==> src/rtl/fetch_pkg.sv <==
// Shared fetch-stage types and the instruction-size decode, also used by the program counter.
// FETCH_SEQ_HALT_EN makes HLT (0xF4) a 1-word opcode and adds the HALT state.
package fetch_pkg;

  localparam int unsigned OpWidth = 8;

  localparam logic [OpWidth-1:0] Op78  = 8'h78;
  localparam logic [OpWidth-1:0] Op80  = 8'h80;
  localparam logic [OpWidth-1:0] Op81  = 8'h81;
  localparam logic [OpWidth-1:0] Op82  = 8'h82;
  localparam logic [OpWidth-1:0] Op83  = 8'h83;
  localparam logic [OpWidth-1:0] Op84  = 8'h84;
  localparam logic [OpWidth-1:0] Op85  = 8'h85;
  localparam logic [OpWidth-1:0] Op86  = 8'h86;
  localparam logic [OpWidth-1:0] Op87  = 8'h87;
  localparam logic [OpWidth-1:0] OpHlt = 8'hF4;

  localparam logic [1:0] SizeOne   = 2'd1;
  localparam logic [1:0] SizeTwo   = 2'd2;
  localparam logic [1:0] SizeThree = 2'd3;

  typedef enum logic [2:0] {
    StFetchOp,
    StFetch1,
    StFetch2,
    StExec,
    StAdvance
`ifdef FETCH_SEQ_HALT_EN
    , StHalt
`endif
  } state_e;

  // Number of program words (opcode plus operands) occupied by an instruction.
  function automatic logic [1:0] instr_size(input logic [OpWidth-1:0] op);
    logic [1:0] size;
    case (op)
      Op83:                                   size = SizeOne;
      Op78, Op80, Op81, Op82, Op84, Op85, Op87: size = SizeTwo;
`ifdef FETCH_SEQ_HALT_EN
      OpHlt:                                  size = SizeOne;
`endif
      default:                                size = SizeThree;
    endcase
    return size;
  endfunction

endpackage

==> src/rtl/fetch_sequencer.sv <==
// Instruction-fetch sequencer: reads opcode plus 0-2 operands, presents them to execute, then
// pulses pc_load. Define FETCH_SEQ_HALT_EN to enable the HLT opcode and the HALT state.
module fetch_sequencer
  import fetch_pkg::*;
#(
  parameter int unsigned ADDR_W = 6,
  parameter int unsigned WORD_W = 8
) (
  input  logic              clock,
  input  logic              reset,
  input  logic [ADDR_W-1:0] pc,
  output logic              pc_load,
  output logic [WORD_W-1:0] opcode,
  output logic              mem_rd_req,
  output logic [ADDR_W-1:0] mem_rd_addr,
  input  logic              mem_rd_ack,
  input  logic [WORD_W-1:0] mem_rd_data,
  output logic [WORD_W-1:0] operand1,
  output logic [WORD_W-1:0] operand2,
  output logic              instr_valid,
  input  logic              exec_done,
  output logic              halted
);

  state_e            state_q, state_d;
  logic [WORD_W-1:0] opcode_q, opcode_d;
  logic [WORD_W-1:0] operand1_q, operand1_d;
  logic [WORD_W-1:0] operand2_q, operand2_d;
  logic              instr_valid_q;
  logic              pc_load_q;

  always_comb begin
    state_d    = state_q;
    opcode_d   = opcode_q;
    operand1_d = operand1_q;
    operand2_d = operand2_q;
    case (state_q)
      StFetchOp: begin
        if (mem_rd_ack) begin
          opcode_d   = mem_rd_data;
          operand1_d = '0;
          operand2_d = '0;
          state_d    = (instr_size(mem_rd_data[OpWidth-1:0]) == SizeOne) ? StExec : StFetch1;
        end
      end
      StFetch1: begin
        if (mem_rd_ack) begin
          operand1_d = mem_rd_data;
          state_d    = (instr_size(opcode_q[OpWidth-1:0]) == SizeTwo) ? StExec : StFetch2;
        end
      end
      StFetch2: begin
        if (mem_rd_ack) begin
          operand2_d = mem_rd_data;
          state_d    = StExec;
        end
      end
      StExec: begin
        if (exec_done) state_d = StAdvance;
      end
      StAdvance: begin
`ifdef FETCH_SEQ_HALT_EN
        state_d = (opcode_q[OpWidth-1:0] == OpHlt) ? StHalt : StFetchOp;
`else
        state_d = StFetchOp;
`endif
      end
`ifdef FETCH_SEQ_HALT_EN
      StHalt: state_d = StHalt;
`endif
      default: state_d = StFetchOp;
    endcase
  end

  always_ff @(posedge clock or posedge reset) begin
    if (reset) begin
      state_q       <= StFetchOp;
      opcode_q      <= '0;
      operand1_q    <= '0;
      operand2_q    <= '0;
      instr_valid_q <= 1'b0;
      pc_load_q     <= 1'b0;
    end else begin
      state_q       <= state_d;
      opcode_q      <= opcode_d;
      operand1_q    <= operand1_d;
      operand2_q    <= operand2_d;
      instr_valid_q <= (state_d == StExec);
      pc_load_q     <= (state_d == StAdvance);
    end
  end

`ifdef FETCH_SEQ_HALT_EN
  logic halted_q;

  always_ff @(posedge clock or posedge reset) begin
    if (reset) halted_q <= 1'b0;
    else       halted_q <= (state_d == StHalt);
  end

  assign halted = halted_q;
`else
  assign halted = 1'b0;
`endif

  // Gated by reset so an in-flight read is dropped without waiting for a clock edge.
  always_comb begin
    mem_rd_req  = 1'b0;
    mem_rd_addr = '0;
    if (!reset) begin
      case (state_q)
        StFetchOp: begin
          mem_rd_req  = 1'b1;
          mem_rd_addr = pc;
        end
        StFetch1: begin
          mem_rd_req  = 1'b1;
          mem_rd_addr = pc + ADDR_W'(1);
        end
        StFetch2: begin
          mem_rd_req  = 1'b1;
          mem_rd_addr = pc + ADDR_W'(2);
        end
        default: ;
      endcase
    end
  end

  assign opcode      = opcode_q;
  assign operand1    = operand1_q;
  assign operand2    = operand2_q;
  assign instr_valid = instr_valid_q;
  assign pc_load     = pc_load_q;

endmodule

==> config.mk <==
export PLATFORM = asap7
export DESIGN_NAME = fetch_sequencer
export DESIGN_NICKNAME = d
export VERILOG_FILES = /design/src/rtl/fetch_pkg.sv /design/src/rtl/fetch_sequencer.sv
export SDC_FILE = /design/constraint.sdc
export NUM_CORES = 1
export LEC_CHECK = 0
export ABC_AREA = 1
export BUFFER_PORTS_ARGS = -buffer_cell BUFx3_ASAP7_75t_R
export CORE_UTILIZATION = 28
export CORNER = TC
export DETAILED_ROUTE_END_ITERATION = 8
export PLACE_DENSITY_LB_ADDON = 0.1
export SLEW_MARGIN = 20
export SYNTH_ARGS = -nofsm -noshare
export SYNTH_HDL_FRONTEND = slang
export SYNTH_SLANG_ARGS = --single-unit
export TNS_END_PERCENT = 5
==> constraint.sdc <==
# times in ps, capacitances in fF
create_clock -name clock -period 390 [get_ports clock]
set_input_delay 58.5 -clock clock [delete_from_list [all_inputs] [get_ports clock]]
set_output_delay 58.5 -clock clock [all_outputs]
set_load 2 [all_outputs]
Word level (Yosys, flattened, before mapping) --
Index checks and enable logic that the tools add are counted.
Storage, ports and cells: register bits 29, input bits 18, output and inout bits 34, logic and storage cells 64
Operators by class: add/subtract/negate cells 2, equality and inequality tests 26, muxes and demuxes 21, reduce and logical (&&, ||, !) cells 9
Operators with widths (number):
- 8-bit == test (second input constant) | 14
- 8-bit one-hot mux with 2 select lines | 2
- 6-bit one-hot mux with 3 select lines | 1
- 8-bit by 7-bit == test with 1-bit output (second input constant) | 2
- 8-bit two-way mux | 2
- 7-bit OR reduction | 2
- 3-bit two-way mux | 4
- 3-bit one-hot mux with 4 select lines | 1
- 2-bit two-way mux | 5
- 3-bit by 2-bit == test with 1-bit output (second input constant) | 3
- 2-bit one-hot mux with 2 select lines | 2
- 6-bit by 1-bit adder with 6-bit output (second input constant) | 1
- 6-bit by 2-bit adder with 6-bit output (second input constant) | 1
- 6-bit two-way mux | 1
- 2-bit inequality test (second input constant) | 3
- 3-bit AND reduction | 2
- 2-bit nonzero test | 2
- 3-bit by 1-bit == test with 1-bit output (second input constant) | 1
- 3-bit == test (second input constant) | 1
- 3-bit logical NOT | 1
- 1-bit two-way mux | 3
- 3-bit OR reduction | 1
- 2-bit by 1-bit == test with 1-bit output (second input constant) | 1
- 2-bit == test (second input constant) | 1
- 2-bit AND reduction | 1

Logic depth before layout (Yosys ltp) --
depth after elaboration 10, depth in mapped cells 8, depth with buffers taken out 7

Least setup slack after synthesis --
OpenSTA, ideal clock, no wires.
path kind input-to-output, start point in reset, end point out mem_rd_addr[5], data arrival time 272.6 ps, required time 331.5 ps, path slack 58.9 ps, cell stages on the path 6, path buffers 2, path through BUFx2 INVx1 OA21x2 BUFx3 OAI21x1 NOR2x1
Between the ends: cells in the longest elaborated chain, start to end 1
Ends and longest elaborated chain:
- start, declared | RTL line fetch_sequencer.sv:10 | input logic reset,
- 6-bit two-way mux | RTL line fetch_sequencer.sv:110 | if (!reset) begin
- end, declared | RTL line fetch_sequencer.sv:15 | output logic [ADDR_W-1:0] mem_rd_addr,
Every way passes these cells.

Final worst setup path --
start point reg state_q[1], end point out mem_rd_addr[3]
Between the ends: cells in the longest elaborated chain, start to end 3, elaborated cells on any way between the ends 5, classes of those cells eq/ne: 2; mux: 2; reduce/logical: 1
Ends and longest elaborated chain:
- start, declared | RTL line fetch_sequencer.sv:25 | state_e state_q, state_d;
- start signal, assigned | RTL line fetch_sequencer.sv:77 | state_q <= StFetchOp;
- start signal, assigned | RTL line fetch_sequencer.sv:84 | state_q <= state_d;
- 3-bit by 2-bit == test with 1-bit output, or another cell as far along | RTL line fetch_sequencer.sv:111 | case (state_q)
- 6-bit one-hot mux with 3 select lines (*) | RTL line fetch_sequencer.sv:111
- 6-bit two-way mux (*) | RTL line fetch_sequencer.sv:110
Mark *: on every way between the ends. The rest lies on a longest branch, timed or not.

==> run summary <==
Place WS: 87.4 ps
M3 usage: 0.0964
filler cell count: 498
core box area: 84.8 sq um
register area: 10.6 sq um
post-layout minimum cycle time: 370 ps
#FFs+latches synth: 28
DRC: 0
Final period util: 0.949
Max stage delay cell, worst path: DFFASRHQNx1
post-synth design cell area: 24.2 sq um
wire per inst: 1.71 um
Synth Warn #: 1
Clk Latency, worst-skew pair: 53 ps
first-pass GRT wire length: 872 um
CTS Hold Bufs: 0
Die Span X: 11.3 um
Multi-input gate area: 10.8 sq um
status: finished clean
post-CTS setup buffer count: 0
Power Dens Cells: 15,300 mW/mm^2
Max Fanout on Critical Path: 6
DR iter-0 viols: 18
CTS H-tree lvls: 1
CP bufs+invs: 3
Remaining Overflow, GRT: 0
highest clock rate: 2700 MHz
Final TNS setup: 0 ps
vias per cell: 5.77
Largest delay share family, worst path: flip-flops
antenna-violating nets left: 0
Worst slew margin: 0.665
PortBufs: 50
Detailed Route WL: 554 um
worst min path class: in2reg
leakage dissipation: 20.5 nW
GRT Util Overall: 0.0546
WP data required: 332 ps
CP Launch Type: register
Final Setup Violations: 0
die area: 128 sq um
vias: 1,869
gpl congestion: 0.524
CTS Root Cell: BUFx2
M2 GRT Util: 0.138
most frequent cells in the layout: BUFx3, INVx1, DFFASRHQNx1, TIEHIx1, AO22x1
Pins Over Slew Limit: 0
Mapped Cells: 184
Peak VDD IR: 2.33 mV
Yosys top cell by area: DFFASRHQNx1
TritonCTS Buffers: 3
crit path capture type: output pin
share of the yosys chip area belonging to registers: 0.439
clock skew: 6.41 ps
Bufs on Longest Clock Path: 2
post-cts resize count: 0
CTS Sinks: 28
n_diodes: 0
fin nets: 275
first drt pass iteration count: 2
pin count of the biggest net entering global routing: 19
vias in the first global route: 1,778
Worst Slack Setup Final: 19.9 ps
Die Span Y: 11.3 um
CP Cell Sequence: INVx2 > AND3x1 > INVx1 > OR3x1 > AND2x2 > AOI21x1 > BUFx3
synth top area cells: DFFASRHQNx1, AO22x1, INVx1, AND3x1, NOR2x1
post-synthesis cell type count: 29
Max stage delay on crit path: 92 ps
share of post-route cells with drive strength above 1: 0.285
CP Class: reg2out
io pins: 52
# Max-Cap Violations: 0
final hold vios: 0
critical path arrival: 312 ps
Worst Tran Pin Value: 107 ps
post-synth top area share: 0.439
M4 Track Usage GR: 0.0187
hold_ws: 15.8 ps
Syn-to-layout area delta: 29.5%
RSZ-0062 raised after global routing: false
most common cell after layout, fill and taps aside: BUFx3
CTS tree: done
FP Rows: 34
Clock transition at path regs: 48 ps
Post-Syn Area per Cell: 0.132 sq um
starting density of the core: 0.286
DP HPWL: 438 um
GRT Max-Usage Layer: M2
[layer usage]
metal / vias to the layer above / part of all wire / wire, um
M1: 708 / - / -
M2: 1040 / 0.45 / 248
M3: 88 / 0.43 / 240
M4: 33 / 0.067 / 37
M5: 0 / 0.051 / 28
M6: 0 / 0 / 0
M7: - / 0 / 0
[worst paths after layout]
path | from | endpoint | slack [ps] | cells past startpoint
setup / recovery | state_q[1] | mem_rd_addr[3] | 20 | 7
hold / removal | exec_done | pc_load | 16 | 2
setup reg to reg | state_q[0] | instr_valid | 128 | 5
hold reg to reg | operand2[7] | operand2[7] | 69 | 2
max in group asynchronous | reset | operand1[2] | 272 | 3
min in group asynchronous | reset | pc_load | 28 | 2
[stage by stage]
step | util | cells | total power [mW] | cell area, sq um
global route | 0.370 | 324 | 0.502 | 31.3
floorplan | - | 211 | 0.358 | 25.4
CTS | 0.370 | 324 | 0.485 | 31.3
detailed placement | 0.365 | 320 | 0.444 | 30.9
finish | 0.370 | 324 | 0.480 | 31.3
global placement | 0.365 | 320 | 0.445 | 30.9
[synth_stat cells]
library cell and n:
INVx1 39, DFFASRHQNx1 28, AO22x1 16, AND3x1 14, NOR2x1 11, AO21x1 9
NAND2x1 9, AOI21x1 8, OAI21x1 7, OR3x1 7, AND2x2 6, BUFx2 5
OA21x2 4, BUFx3 3, OR4x1 3, INVx2 2, AND2x4 1, AND3x4 1
AND4x1 1, AOI22x1 1, BUFx4f 1, BUFx6f 1, NAND2x2 1, NOR2x2 1
NOR3x1 1, OA211x2 1, TIEHIx1 1, TIELOx1 1, XOR2x2 1
[where the power goes]
part	total, mW	switching, mW	internal (mW)
sequential	0.163	0.0281	0.135
clock	0.0416	0.0250	0.0166
combinational	0.276	0.145	0.130
total	0.480	0.199	0.282
[area by class of cell]
| cell class | instances | area share |
|---|---|---|
| Multi-Input combinational cell | 103 | 0.344 |
| Tie cell | 29 | 0.0405 |
| Inverter | 41 | 0.0582 |
| Clock buffer | 4 | 0.0126 |
| Sequential cell | 28 | 0.339 |
| Timing Repair Buffer | 51 | 0.142 |
| Tap cell | 68 | 0.0633 |
[flip-flops by register name, summed over array words and instances, names as in the netlist]
name / count
instr_valid: 1
opcode: 8
operand2: 8
operand1: 8
pc_load: 1
state_q: 2
[cell families after synthesis]
family          share of synthesized area
compound gates                      0.219
other cells                       0.00361
xor+xnor                          0.00663
simple gates                        0.220
flops                               0.439
buf+inv                             0.112
No activity file was read; power rests on OpenSTA's default activity.
